===== config.mk =====
export PLATFORM = ihp-sg13g2
export DESIGN_NAME = seven_seg_scan_driver_flat
export DESIGN_NICKNAME = d
export VERILOG_FILES = /design/src/rtl/seven_seg_scan_driver_if.sv /design/src/rtl/seven_seg_scan_driver.sv /design/src/flat_wrapper.sv
export SDC_FILE = /design/constraint.sdc
export NUM_CORES = 1
export LEC_CHECK = 0
export ABC_AREA = 1
export BUFFER_PORTS_ARGS = -buffer_cell sg13g2_buf_2
export CAP_MARGIN = 10
export CELL_PAD_IN_SITES_DETAIL_PLACEMENT = 1
export CELL_PAD_IN_SITES_GLOBAL_PLACEMENT = 1
export CORE_ASPECT_RATIO = 2
export CORE_MARGIN = 17
export CORE_UTILIZATION = 43
export DETAILED_ROUTE_END_ITERATION = 10
export GPL_ROUTABILITY_DRIVEN = 0
export GPL_TIMING_DRIVEN = 0
export PLACE_DENSITY = 0.75
export SKIP_CTS_REPAIR_TIMING = 1
export SYNTH_ARGS = -nofsm -noshare
export SYNTH_HDL_FRONTEND = slang
export SYNTH_SLANG_ARGS = --single-unit

===== constraint.sdc =====
create_clock -name clk -period 1.5 [get_ports clk]
set_input_delay 0.15 -clock clk [delete_from_list [all_inputs] [get_ports clk]]
set_output_delay 0.15 -clock clk [all_outputs]
set_load 0.005 [all_outputs]

===== src/rtl/seven_seg_scan_driver_if.sv =====
// Digit data and display pins of the multiplexed 7-segment scan driver.
// The producer of digit data holds the master modport; the driver holds the slave modport.
interface seven_seg_scan_driver_if #(
    parameter int DIGITS = 4
);
    logic                  load;
    logic [4*DIGITS-1:0]   value;
    logic [DIGITS-1:0]     dp;
    logic [DIGITS-1:0]     blank;
    logic [DIGITS-1:0]     blink;
    logic [DIGITS-1:0]     an;
    logic [6:0]            seg;
    logic                  dp_out;
    logic                  frame_done;

    modport master (
        output load, value, dp, blank, blink,
        input  an, seg, dp_out, frame_done
    );

    modport slave (
        input  load, value, dp, blank, blink,
        output an, seg, dp_out, frame_done
    );
endinterface


===== src/rtl/seven_seg_scan_driver.sv =====
// Time-multiplexed common-anode 7-segment driver with guard blanking, per-digit
// blank/dp/blink, and frame-synchronous data update so a frame never tears.
module seven_seg_scan_driver #(
    parameter int DIGITS       = 4,
    parameter int REFRESH_DIV  = 100_000,
    parameter int BLANK_CYCLES = 16,
    parameter int BLINK_DIV    = 50
) (
    input  logic                 clk,
    input  logic                 rst,
    seven_seg_scan_driver_if.slave bus
);
    localparam int SW = $clog2(REFRESH_DIV);
    localparam int IW = $clog2(DIGITS);
    localparam int FW = (BLINK_DIV > 1) ? $clog2(BLINK_DIV) : 1;
    localparam int VW = 4 * DIGITS;

    function automatic logic [6:0] decode_hex(input logic [3:0] h);
        logic [6:0] s;
        case (h)
            4'h0: s = 7'h40;
            4'h1: s = 7'h79;
            4'h2: s = 7'h24;
            4'h3: s = 7'h30;
            4'h4: s = 7'h19;
            4'h5: s = 7'h12;
            4'h6: s = 7'h02;
            4'h7: s = 7'h78;
            4'h8: s = 7'h00;
            4'h9: s = 7'h10;
            4'hA: s = 7'h08;
            4'hB: s = 7'h03;
            4'hC: s = 7'h46;
            4'hD: s = 7'h21;
            4'hE: s = 7'h06;
            default: s = 7'h0E;
        endcase
        return s;
    endfunction

    logic [SW-1:0]     slot_cnt;
    logic [IW-1:0]     idx;
    logic [FW-1:0]     frame_cnt;
    logic              phase;
    logic              pending;

    logic [VW-1:0]     value_act, value_pnd;
    logic [DIGITS-1:0] dp_act, dp_pnd;
    logic [DIGITS-1:0] blank_act, blank_pnd;
    logic [DIGITS-1:0] blink_act, blink_pnd;

    logic [DIGITS-1:0] an_p1;
    logic [6:0]        seg_p1;
    logic              dp_out_p1;
    logic              frame_done_p1;

    logic              slot_wrap;
    logic              boundary;
    logic              frame_wrap;

    assign slot_wrap  = (slot_cnt == SW'(REFRESH_DIV - 1));
    assign boundary   = slot_wrap && (idx == IW'(DIGITS - 1));
    assign frame_wrap = (frame_cnt == FW'(BLINK_DIV - 1));

    always_ff @(posedge clk or negedge rst) begin
        if (!rst) begin
            slot_cnt  <= '0;
            idx       <= '0;
            frame_cnt <= '0;
            phase     <= 1'b0;
        end else begin
            if (slot_wrap) begin
                slot_cnt <= '0;
                idx      <= (idx == IW'(DIGITS - 1)) ? '0 : idx + IW'(1);
            end else begin
                slot_cnt <= slot_cnt + SW'(1);
            end
            if (boundary) begin
                if (frame_wrap) begin
                    frame_cnt <= '0;
                    phase     <= ~phase;
                end else begin
                    frame_cnt <= frame_cnt + FW'(1);
                end
            end
        end
    end

    // A load landing on the boundary itself bypasses pending and wins over it.
    always_ff @(posedge clk or negedge rst) begin
        if (!rst) begin
            pending   <= 1'b0;
            value_act <= '0;
            dp_act    <= '0;
            blank_act <= '1;
            blink_act <= '0;
            value_pnd <= '0;
            dp_pnd    <= '0;
            blank_pnd <= '1;
            blink_pnd <= '0;
        end else if (boundary) begin
            pending <= 1'b0;
            if (bus.load) begin
                value_act <= bus.value;
                dp_act    <= bus.dp;
                blank_act <= bus.blank;
                blink_act <= bus.blink;
            end else if (pending) begin
                value_act <= value_pnd;
                dp_act    <= dp_pnd;
                blank_act <= blank_pnd;
                blink_act <= blink_pnd;
            end
        end else if (bus.load) begin
            pending   <= 1'b1;
            value_pnd <= bus.value;
            dp_pnd    <= bus.dp;
            blank_pnd <= bus.blank;
            blink_pnd <= bus.blink;
        end
    end

    logic [DIGITS-1:0] an_nxt;
    logic [6:0]        seg_nxt;
    logic              dp_out_nxt;
    logic              guard;
    logic              hidden;
    logic [3:0]        nibble;

    always_comb begin
        an_nxt     = '1;
        seg_nxt    = 7'h7F;
        dp_out_nxt = 1'b1;
        nibble     = value_act[int'(idx) * 4 +: 4];
        guard      = (slot_cnt < SW'(BLANK_CYCLES));
        hidden     = blank_act[idx] | (blink_act[idx] & phase);
        if (!guard && !hidden) begin
            an_nxt     = ~(DIGITS'(1) << idx);
            seg_nxt    = decode_hex(nibble);
            dp_out_nxt = ~dp_act[idx];
        end
    end

    // Output register stage: p0 is the combinational slot decode above, p1 drives the pins.
    always_ff @(posedge clk or negedge rst) begin
        if (!rst) begin
            an_p1         <= '1;
            seg_p1        <= 7'h7F;
            dp_out_p1     <= 1'b1;
            frame_done_p1 <= 1'b0;
        end else begin
            an_p1         <= an_nxt;
            seg_p1        <= seg_nxt;
            dp_out_p1     <= dp_out_nxt;
            frame_done_p1 <= boundary;
        end
    end

    assign bus.an         = an_p1;
    assign bus.seg        = seg_p1;
    assign bus.dp_out     = dp_out_p1;
    assign bus.frame_done = frame_done_p1;
endmodule


===== src/flat_wrapper.sv =====
// flat-port wrapper written by rule: the top's interface ports become plain ports
module seven_seg_scan_driver_flat 
#(
    parameter int DIGITS       = 4,
    parameter int REFRESH_DIV  = 100_000,
    parameter int BLANK_CYCLES = 16,
    parameter int BLINK_DIV    = 50
)
  (clk, rst, bus_load, bus_value, bus_dp, bus_blank, bus_blink, bus_an, bus_seg, bus_dp_out, bus_frame_done);
  seven_seg_scan_driver_if #(.DIGITS(DIGITS)) bus_i ();
  input  logic clk;
  input  logic rst;
  input wire logic [$bits(bus_i.load)-1:0] bus_load;
  input wire logic [$bits(bus_i.value)-1:0] bus_value;
  input wire logic [$bits(bus_i.dp)-1:0] bus_dp;
  input wire logic [$bits(bus_i.blank)-1:0] bus_blank;
  input wire logic [$bits(bus_i.blink)-1:0] bus_blink;
  output wire logic [$bits(bus_i.an)-1:0] bus_an;
  output wire logic [$bits(bus_i.seg)-1:0] bus_seg;
  output wire logic [$bits(bus_i.dp_out)-1:0] bus_dp_out;
  output wire logic [$bits(bus_i.frame_done)-1:0] bus_frame_done;
  assign bus_i.load = bus_load;
  assign bus_i.value = bus_value;
  assign bus_i.dp = bus_dp;
  assign bus_i.blank = bus_blank;
  assign bus_i.blink = bus_blink;
  assign bus_an = bus_i.an;
  assign bus_seg = bus_i.seg;
  assign bus_dp_out = bus_i.dp_out;
  assign bus_frame_done = bus_i.frame_done;
  seven_seg_scan_driver #(.DIGITS(DIGITS), .REFRESH_DIV(REFRESH_DIV), .BLANK_CYCLES(BLANK_CYCLES), .BLINK_DIV(BLINK_DIV)) u_core (.clk(clk), .rst(rst), .bus(bus_i));
endmodule

==> run_results.csv, run 1 <==
group,metric,value,unit
clock_tree,tritoncts,"done",
setup_path,arrival,1.85,ns
synthesis,ys_ff_latch,96,
setup_path,critical_path_class,"reg -> reg",
setup_path,cp_num_buf_inv,7,
pwr,peakVddDrop,0.00728,V
min_path,worstHoldPathCells,2,
clock_tree,h-tree-depth,4,
drt,wl_per_cell,29.7,microns
synthesis,syn_nets,483,
synthesis,synth.distinct_cells,28,
timing,max_slew_margin,0.890,
finish,final-seq-area,0.00471,sq mm
floorplanning,io_pins,44,
clock_tree,cts.clk_slew.worst_paths,0.03,ns
placement,io_buffer_count,42,
pwr,p_leak,504,nW
outcome,status,"complete, but fails checks",
floorplanning,dieArea,0.0295,sq mm
setup_path,r2r-start,"u_core.slot_cnt[1]",
timing,slew_violations,0,
synthesis,synth_cells,452,
finish,n_fill_cell,1137,
drt,dr.pass1.iters,4,
floorplanning,die_w,130,microns
finish,area_delta_synth_final,30.3,%
finish,multiInputGateArea,0.00293,sq mm
timing,setup_ws,-0.177,ns
clock_tree,cts-root-buf,"buf_8",
timing,tightestPinTransition,0.275,ns
job,max_cap_violations,0,
placement,place_hpwl,12.5,mm
drt,drc,0,
global_route,track_usage,0.0767,
setup_path,crit_top_cell,"buf_8",
placement,dp_cells,527,
finish,drive_gt1_frac,0.219,
timing,fin_skew,0.00810,ns
min_path,worstHoldStart,"bus_blank[1]",
drt,final_antenna_net_count,0,
min_path,hold_class,"in -> reg",
synthesis,synth_flop_cell,"dfrbpq_1",
synthesis,ys_warn_count,1,
global_route,grt_overflow_total,0,
timing,fin_crit_sh,1.12,
drt,via_per_inst,6.33,
floorplanning,start_util,0.440,
setup_path,start_kind,"flop",
drt,vias,3732,
timing,period_minus_slack,1.68,ns
clock_tree,clock_sinks,96,
clock_tree,clock_latency,0.30,ns
setup_path,critical_path.cell_chain,"nand2_2 -> nor3_2 -> buf_1 -> and2_1 -> nand2_2 -> nor2_2 -> buf_8 -> o21ai_1 -> buf_2 -> buf_8 -> buf_8 -> buf_16 -> buf_16 -> nand2_1 -> o21ai_1",
floorplanning,fp-row-count,50,
placement,placed_area,0.00860,sq mm
global_route,grt_max_degree,17,
drt,wirelength,17.5,mm
setup_path,required,1.67,ns
finish,fin_area,0.0104,sq mm
timing,fin_tns_setup,-5.90,ns
global_route,antenna_found_initial,0,
global_route,grt_pass1_vias,3670,
timing,finalHoldViolCount,0,
synthesis,seq_area_frac_synth,0.589,
setup_path,r2r_cells,15,
min_path,min_to,"u_core.blank_pnd[1]",
floorplanning,core_area,0.0181,sq mm
clock_tree,clk_path_buf_depth,2,
finish,final_common_cell,"dfrbpq_1",
pwr,p_per_area,592,mW/mm^2
drt,drt_iter0_drc,211,
finish,finalNonFillerCells,590,
synthesis,synth_area_per_cell,17.7,sq um
synthesis,yosys.area.top_type,"dfrbpq_1",
timing,rsz0062_at_grt,"true",
setup_path,reg2reg_to,"u_core.blink_act[2]",
setup_path,slowest_delay,0.19,ns
floorplanning,tapCellCount,0,
setup_path,crit_slowest_cell,"dfrbpq_2",
setup_path,rrSetupSlack,-0.18,ns
timing,drv_fanout,1,
timing,fmax,0.596,GHz
clock_tree,cts_made_buffers,17,
synthesis,synth_top_area_frac,0.589,
timing,setup_viol,57,
setup_path,path_max_fanout,8,
setup_path,critPathTopFamily,"buffers and inverters",
outcome,violations,"fanout limit, setup timing",
synthesis,netlist_area,0.00798,sq mm
finish,nets,623,
finish,insertedDiodeCount,0,
setup_path,cp.depth,15,
setup_path,endpoint_kind,"flop",
floorplanning,die_y,227,microns
finish,final_cell_mix,"dfrbpq_1 (91), buf_1 (71), o21ai_1 (70), inv_1 (46), buf_2 (44)",
synthesis,synthTopCellsByArea,"dfrbpq_1 (59%), o21ai_1 (8.0%), nand2_1 (5.8%), mux2_1 (5.0%), inv_1 (3.4%)",
global_route,grt_pass1_wl,24.8,mm
## worst max path at each step
stage / startpoint / to / slack, ns
finish: u_core.slot_cnt[1] / u_core.blink_act[2] / -0.18
global placement: u_core.slot_cnt[9] / u_core.value_pnd[2] / -0.27
CTS: u_core.slot_cnt[9] / u_core.value_pnd[9] / -0.68
detailed placement: u_core.slot_cnt[9] / u_core.value_pnd[9] / -0.67
global route: u_core.slot_cnt[1] / u_core.blink_act[2] / -0.30
floorplan: u_core.slot_cnt[0] / u_core.slot_cnt[16] / 0.09
## power by group
part	internal [W]	switching [W]	total (W)
Clock	0.00159	0.000752	0.00235
Combinational	0.000135	0.000132	0.000267
Sequential	0.00351	0.0000246	0.00354
Total	0.00524	0.000909	0.00615
## layout make-up
type                       instances  share of cell area
buffer                            17              0.0394
clock buffer                      17              0.0721
inverter                          50              0.0269
multi-input combinational        289               0.282
sequential                        96               0.453
timing repair buffer             121               0.126
## through the flow
step            util  worst slack (ns)  hold slack, ns  power [W]
3_3_place_gp   0.461            -0.272           0.268    0.00377
6_report       0.573            -0.177          0.0136    0.00615
5_1_grt        0.573            -0.296         0.00557    0.00630
3_5_place_dp   0.474            -0.670           0.272    0.00380
2_1_floorplan      -            0.0921           0.231    0.00368
4_1_cts        0.515            -0.677        -0.00564    0.00614
## routing by layer
metal   global-route usage  routed length (microns)  vias up
Metal1                   -                        -     1856
Metal2               0.223                    10400     1801
Metal3              0.0989                     6290       75
Metal4             0.00241                      785        0
Metal5                   0                        0        -
## synthesized netlist by cell type (2+ instances only)
library cell / number
a21oi_1: 15
nand2_2: 2
nand4_1: 3
nor4_1: 4
nor2_1: 23
nor3_2: 3
buf_1: 8
o21ai_1: 70
nor2b_1: 5
nand3_1: 9
buf_4: 4
a22oi_1: 7
nor3_1: 17
nand2b_1: 23
dfrbpq_1: 96
xnor2_1: 11
xor2_1: 2
buf_8: 2
nand2_1: 64
buf_2: 3
inv_1: 50
and3_1: 4
mux2_1: 22
## worst reg2reg max path: stages, from the launching register on
cell      delay, ns
dfrbpq_2       0.19
nand2_2        0.07
nor3_2         0.14
buf_1          0.13
and2_1         0.10
nand2_2        0.08
nor2_2         0.12
buf_8          0.11
o21ai_1        0.07
buf_2          0.11
buf_8          0.10
buf_8          0.08
buf_16         0.07
buf_16         0.07
nand2_1        0.04
o21ai_1        0.05
## state kept, by name, indices dropped and copies added, names as in the netlist, 6 cells and up
name,flops
u_core.value_pnd,16
u_core.slot_cnt,17
u_core.frame_cnt,6
u_core.bus.seg,7
u_core.value_act,16
## kinds of logic after synthesis
logic type / share of synthesized area
flops: 0.589
simple gates: 0.173
compound gates: 0.106
buf+inv: 0.0580
xor+xnor: 0.0236
mux: 0.0500
Power figures use the tool's default switching activity.
==> run 2: changes to the inputs <==
==> constraint.sdc (replaced) <==
create_clock -name clk -period 1.5 [get_ports clk]
set_input_delay 0.225 -clock clk [delete_from_list [all_inputs] [get_ports clk]]
set_output_delay 0.225 -clock clk [all_outputs]
set_load 0.005 [all_outputs]
==> run 2 against run 1 <==
Effect of this change: the run still ends with fanout limit, setup timing unresolved; global-route usage unchanged; sequential cell count stayed put; first-iteration DRC count stayed put; sequential power hardly changed; clock power about the same; worst hold slack gained 0.065 ns; non-clock buffer count down 1; maximum frequency down 1.3%; sequential share of layout area grew 0.071 points; critical path type unchanged; highest routed layer unchanged.
==> run_results.csv, run 2 (synthesis gave the netlist of run 1 again) <==
group,metric,value,unit
timing,rsz0062_at_grt,"true",
drt,wl_per_cell,29.7,microns
global_route,track_usage,0.0767,
min_path,min_to,"u_core.blank_pnd[2]",
drt,drc,0,
timing,whs,0.0785,ns
setup_path,cp_num_buf_inv,7,
min_path,hold_class,"in -> reg",
drt,final_antenna_net_count,0,
finish,area_delta_synth_final,30.1,%
global_route,grt_pass1_wl,24.8,mm
floorplanning,io_pins,44,
placement,io_buffer_count,42,
clock_tree,clock_latency,0.30,ns
outcome,status,"complete, but fails checks",
global_route,grt_overflow_total,0,
pwr,p_clk_frac,0.382,
pwr,internal_power,0.00524,W
clock_tree,cts.clk_slew.worst_paths,0.03,ns
timing,tightestPinTransition,0.280,ns
pwr,p_sw_frac,0.149,
setup_path,start_kind,"flop",
timing,fmax,0.588,GHz
pwr,p_comb_frac,0.043,
drt,via_per_inst,6.35,
setup_path,r2r_cells,15,
setup_path,crit_slowest_cell,"dfrbpq_2",
finish,fin_area,0.0104,sq mm
placement,place_hpwl,12.5,mm
placement,placed_area,0.00860,sq mm
setup_path,critPathTopFamily,"buffers and inverters",
min_path,worstHoldStart,"bus_blank[2]",
drt,dr.pass1.iters,4,
setup_path,path_max_fanout,8,
clock_tree,tritoncts,"done",
timing,fin_skew,0.0101,ns
setup_path,reg2reg_to,"u_core.blink_act[2]",
timing,setup_ws,-0.200,ns
clock_tree,cts_made_buffers,17,
floorplanning,die_y,227,microns
finish,insertedDiodeCount,0,
floorplanning,start_util,0.440,
timing,period_minus_slack,1.70,ns
setup_path,slowest_delay,0.19,ns
drt,wirelength,17.5,mm
setup_path,rrSetupSlack,-0.20,ns
floorplanning,dieArea,0.0295,sq mm
setup_path,required,1.67,ns
min_path,worstHoldPathCells,2,
timing,slew_violations,0,
global_route,grt_pass1_vias,3670,
finish,final_cell_mix,"dfrbpq_1 (91), buf_1 (71), o21ai_1 (70), inv_1 (46), buf_2 (44)",
finish,utilization,0.572,
global_route,grt_max_degree,17,
finish,largest_reg_flops,17,
clock_tree,clk_path_buf_depth,2,
clock_tree,cts-root-buf,"buf_8",
timing,max_slew_margin,0.888,
finish,final_common_cell,"dfrbpq_1",
global_route,antenna_found_initial,0,
pwr,p_per_area,593,mW/mm^2
clock_tree,h-tree-depth,4,
setup_path,r2r-start,"u_core.slot_cnt[1]",
timing,fin_crit_sh,1.13,
floorplanning,core_area,0.0181,sq mm
pwr,power_frac_seq,0.575,
setup_path,arrival,1.87,ns
job,max_cap_violations,0,
drt,drt_iter0_drc,211,
floorplanning,fp-row-count,50,
clock_tree,clock_sinks,96,
outcome,violations,"fanout limit, setup timing",
finish,nets,622,
finish,regMostFlops,"u_core.slot_cnt",
setup_path,critical_path_class,"reg -> reg",
timing,setup_viol,57,
setup_path,endpoint_kind,"flop",
pwr,peakVddDrop,0.00484,V
floorplanning,die_w,130,microns
pwr,p_leak,505,nW
setup_path,crit_top_cell,"buf_8",
finish,reg.largest.list,"u_core.slot_cnt (17), u_core.value_act (16), u_core.value_pnd (16)",
pwr,p_sw,0.000915,W
setup_path,critical_path.cell_chain,"nand2_2 -> nor3_2 -> buf_1 -> and2_1 -> nand2_2 -> nor2_2 -> buf_8 -> o21ai_1 -> buf_2 -> buf_8 -> buf_8 -> buf_16 -> buf_16 -> nand2_1 -> o21ai_1",
floorplanning,tapCellCount,0,
timing,finalHoldViolCount,0,
drt,vias,3740,
timing,drv_fanout,1,
finish,drive_gt1_frac,0.219,
## run 2: final cells by class
class                           count  area [sq um]
Buffer                             17           410
Fill cell                        1137          7760
Inverter                           50           279
Sequential cell                    96          4710
Multi-Input combinational cell    289          2930
Timing Repair Buffer              120          1300
Clock buffer                       17           749
## run 2: worst max path at each step
stage / from / to / depth (start not counted)
floorplan: u_core.slot_cnt[0] / u_core.slot_cnt[16] / 9
global placement: u_core.slot_cnt[9] / u_core.value_pnd[2] / 10
detailed placement: u_core.slot_cnt[9] / u_core.value_pnd[9] / 12
CTS: u_core.slot_cnt[9] / u_core.value_pnd[9] / 12
global route: u_core.slot_cnt[1] / u_core.blink_act[2] / 15
finish: u_core.slot_cnt[1] / u_core.blink_act[2] / 15
## run 2: layer usage
layer / up-vias / wire, microns / track usage
Metal5: - / 0 / 0
Metal4: 0 / 701 / 0.00241
Metal3: 81 / 6330 / 0.0989
Metal2: 1804 / 10400 / 0.223
Metal1: 1855 / - / -
## run 2: per-stage QoR
| step | std cells | total power, W | worst slack (ns) | setup TNS [ns] |
|---|---|---|---|---|
| global placement | 494 | 0.00377 | -0.272 | -24.48 |
| CTS | 544 | 0.00614 | -0.677 | -31.93 |
| floorplan | 452 | 0.00368 | 0.0921 | 0 |
| finish | 589 | 0.00616 | -0.200 | -6.33 |
| detailed placement | 527 | 0.00380 | -0.670 | -30.72 |
| global route | 589 | 0.00630 | -0.309 | -12.29 |
## run 2: power by group through the flow
stage | Sequential [W] | Combinational, W | Clock [W]
4_1_cts | 0.00353 | 0.000233 | 0.00237
2_1_floorplan | 0.00356 | 0.000118 | 0
3_3_place_gp | 0.00357 | 0.000201 | 0
5_1_grt | 0.00354 | 0.000289 | 0.00247
3_5_place_dp | 0.00357 | 0.000230 | 0
6_report | 0.00354 | 0.000265 | 0.00236
==> run 3: changes to the inputs <==
--- a/config.mk
+++ b/config.mk
@@ -10,8 +10,7 @@
 export CAP_MARGIN = 10
 export CELL_PAD_IN_SITES_DETAIL_PLACEMENT = 1
 export CELL_PAD_IN_SITES_GLOBAL_PLACEMENT = 1
-export CORE_ASPECT_RATIO = 2
-export CORE_MARGIN = 17
+export CORE_ASPECT_RATIO = 0.5
 export CORE_UTILIZATION = 43
 export DETAILED_ROUTE_END_ITERATION = 10
 export GPL_ROUTABILITY_DRIVEN = 0
==> run 3 against run 2 <==
Effect of this change: the flow still finishes with violations (fanout limit, setup timing); design area fell by 2.6%; global-route usage fell by 0.70 points; die area is 1.2% higher; via count fell by 6.3%; sequential power barely moved; worst hold slack got worse by 0.0030 ns; clock power about the same; maximum frequency increased by 5.2%; combinational power decreased by 6%; routed wire length decreased by 6.7%; non-clock buffer count down 5; critical path type unchanged; highest routed layer unchanged.
==> run_results.csv, run 3 (synthesis gave the netlist of run 1 again) <==
group,metric,value,unit
outcome,status,"complete, but fails checks",
outcome,violations,"fanout limit, setup timing",
timing,setup_ws,-0.116,ns
finish,regMostFlops,"u_core.slot_cnt",
finish,nets,617,
global_route,grt_pass1_vias,3691,
drt,metal4_length,235,microns
finish,reg.largest.list,"u_core.slot_cnt (17), u_core.value_act (16), u_core.value_pnd (16)",
global_route,grt_overflow_total,0,
timing,finalHoldViolCount,0,
setup_path,critical_path_class,"reg -> reg",
drt,via_per_inst,6.00,
drt,final_antenna_net_count,0,
timing,setup_viol,44,
finish,final_cell_mix,"dfrbpq_1 (91), o21ai_1 (70), buf_1 (67), nand2_1 (50), inv_1 (48)",
timing,fin_skew,0.00379,ns
pwr,total_power,0.00615,W
pwr,peakVddDrop,0.0160,V
min_path,hold_class,"in -> reg",
job,max_cap_violations,0,
setup_path,start_kind,"flop",
timing,fin_tns_setup,-2.86,ns
timing,fin_crit_sh,1.08,
drt,wl_metal2,9.12,mm
clock_tree,tritoncts,"done",
finish,area_delta_synth_final,26.7,%
min_path,worstHoldPathCells,2,
placement,dp_cells,528,
drt,drc,0,
finish,drive_gt1_frac,0.200,
timing,max_slew_margin,0.882,
clock_tree,clk_path_buf_depth,2,
floorplanning,tapCellCount,0,
setup_path,required,1.66,ns
floorplanning,io_pins,44,
finish,insertedDiodeCount,0,
timing,drv_fanout,1,
clock_tree,clock_sinks,96,
timing,fmax,0.619,GHz
floorplanning,die_w,228,microns
finish,n_fill_cell,1155,
clock_tree,clock_latency,0.30,ns
setup_path,arrival,1.78,ns
clock_tree,cts_made_buffers,17,
drt,drt_iter0_drc,189,
clock_tree,h-tree-depth,4,
placement,dp_slack,-0.557,ns
timing,slew_violations,0,
placement,placed_area,0.00861,sq mm
clock_tree,cts.clk_slew.worst_paths,0.03,ns
floorplanning,die_y,131,microns
finish,finalNonFillerCells,584,
pwr,p_per_area,609,mW/mm^2
global_route,antenna_found_initial,0,
global_route,grt_pass1_wl,23.9,mm
global_route,grt_max_degree,17,
drt,dr.pass1.iters,4,
finish,final_common_cell,"dfrbpq_1",
drt,wirelength,16.3,mm
drt,vias,3504,
timing,rsz0062_at_grt,"true",
drt,metal3_length,6.94,mm
timing,tightestPinTransition,0.296,ns
floorplanning,dieArea,0.0299,sq mm
placement,io_buffer_count,42,
setup_path,r2r_cells,12,
pwr,p_leak,516,nW
placement,place_hpwl,11.3,mm
setup_path,path_max_fanout,8,
clock_tree,cts-root-buf,"buf_8",
floorplanning,fp-row-count,25,
drt,wl_per_cell,27.9,microns
global_route,track_usage,0.0697,
finish,largest_reg_flops,17,
floorplanning,core_area,0.0181,sq mm
setup_path,endpoint_kind,"flop",
finish,fin_area,0.0101,sq mm
timing,period_minus_slack,1.62,ns
floorplanning,start_util,0.440,
-- run 3: worst paths after layout --
check                                       to  slack (ns)                start
hold / removal             u_core.blank_pnd[3]        0.08         bus_blank[3]
min in group asynchronous   u_core.slot_cnt[7]        0.43                  rst
setup / recovery              u_core.dp_act[3]       -0.12  u_core.slot_cnt[13]
hold reg to reg             u_core.slot_cnt[0]        0.26   u_core.slot_cnt[0]
max in group asynchronous  u_core.blank_act[2]        0.74                  rst
setup reg to reg              u_core.dp_act[3]       -0.12  u_core.slot_cnt[13]
-- run 3: per-stage QoR --
stage / util / hold slack, ns
6_report: 0.557 / 0.0755
5_1_grt: 0.557 / 0.0544
4_1_cts: 0.516 / 0.0592
3_5_place_dp: 0.475 / 0.270
3_3_place_gp: 0.461 / 0.268
2_1_floorplan: - / 0.258
-- run 3: layer usage --
metal / track usage / up-vias / share of wire
Metal2: 0.168 / 1632 / 0.56
Metal1: - / 1835 / -
Metal4: 0 / 0 / 0.014
Metal5: 0 / - / 0
Metal3: 0.116 / 37 / 0.43
-- run 3: critical path, stage by stage (launching register included) --
cell and delay, ns:
dfrbpq_1 0.19, inv_1 0.08, nand4_1 0.17, nor3_2 0.16, nand2_2 0.12, nor2_2 0.12
buf_8 0.11, o21ai_1 0.07, buf_2 0.11, buf_8 0.09, buf_8 0.09, buf_16 0.08
o21ai_1 0.09
-- run 3: cell type report --
cell class | instances | area [sq um] | area share
flip-flops and latches | 96 | 4710 | 0.466
multi-input cells | 289 | 2900 | 0.287
repair buffers | 115 | 1220 | 0.120
clock buffers | 17 | 749 | 0.0741
inverters | 50 | 276 | 0.0273
plain buffers | 17 | 256 | 0.0253
-- run 3: power breakdown --
part,switching (W),total [W],internal [W]
registers,0.0000229,0.00354,0.00351
logic,0.000123,0.000249,0.000126
clock network,0.000772,0.00237,0.00160
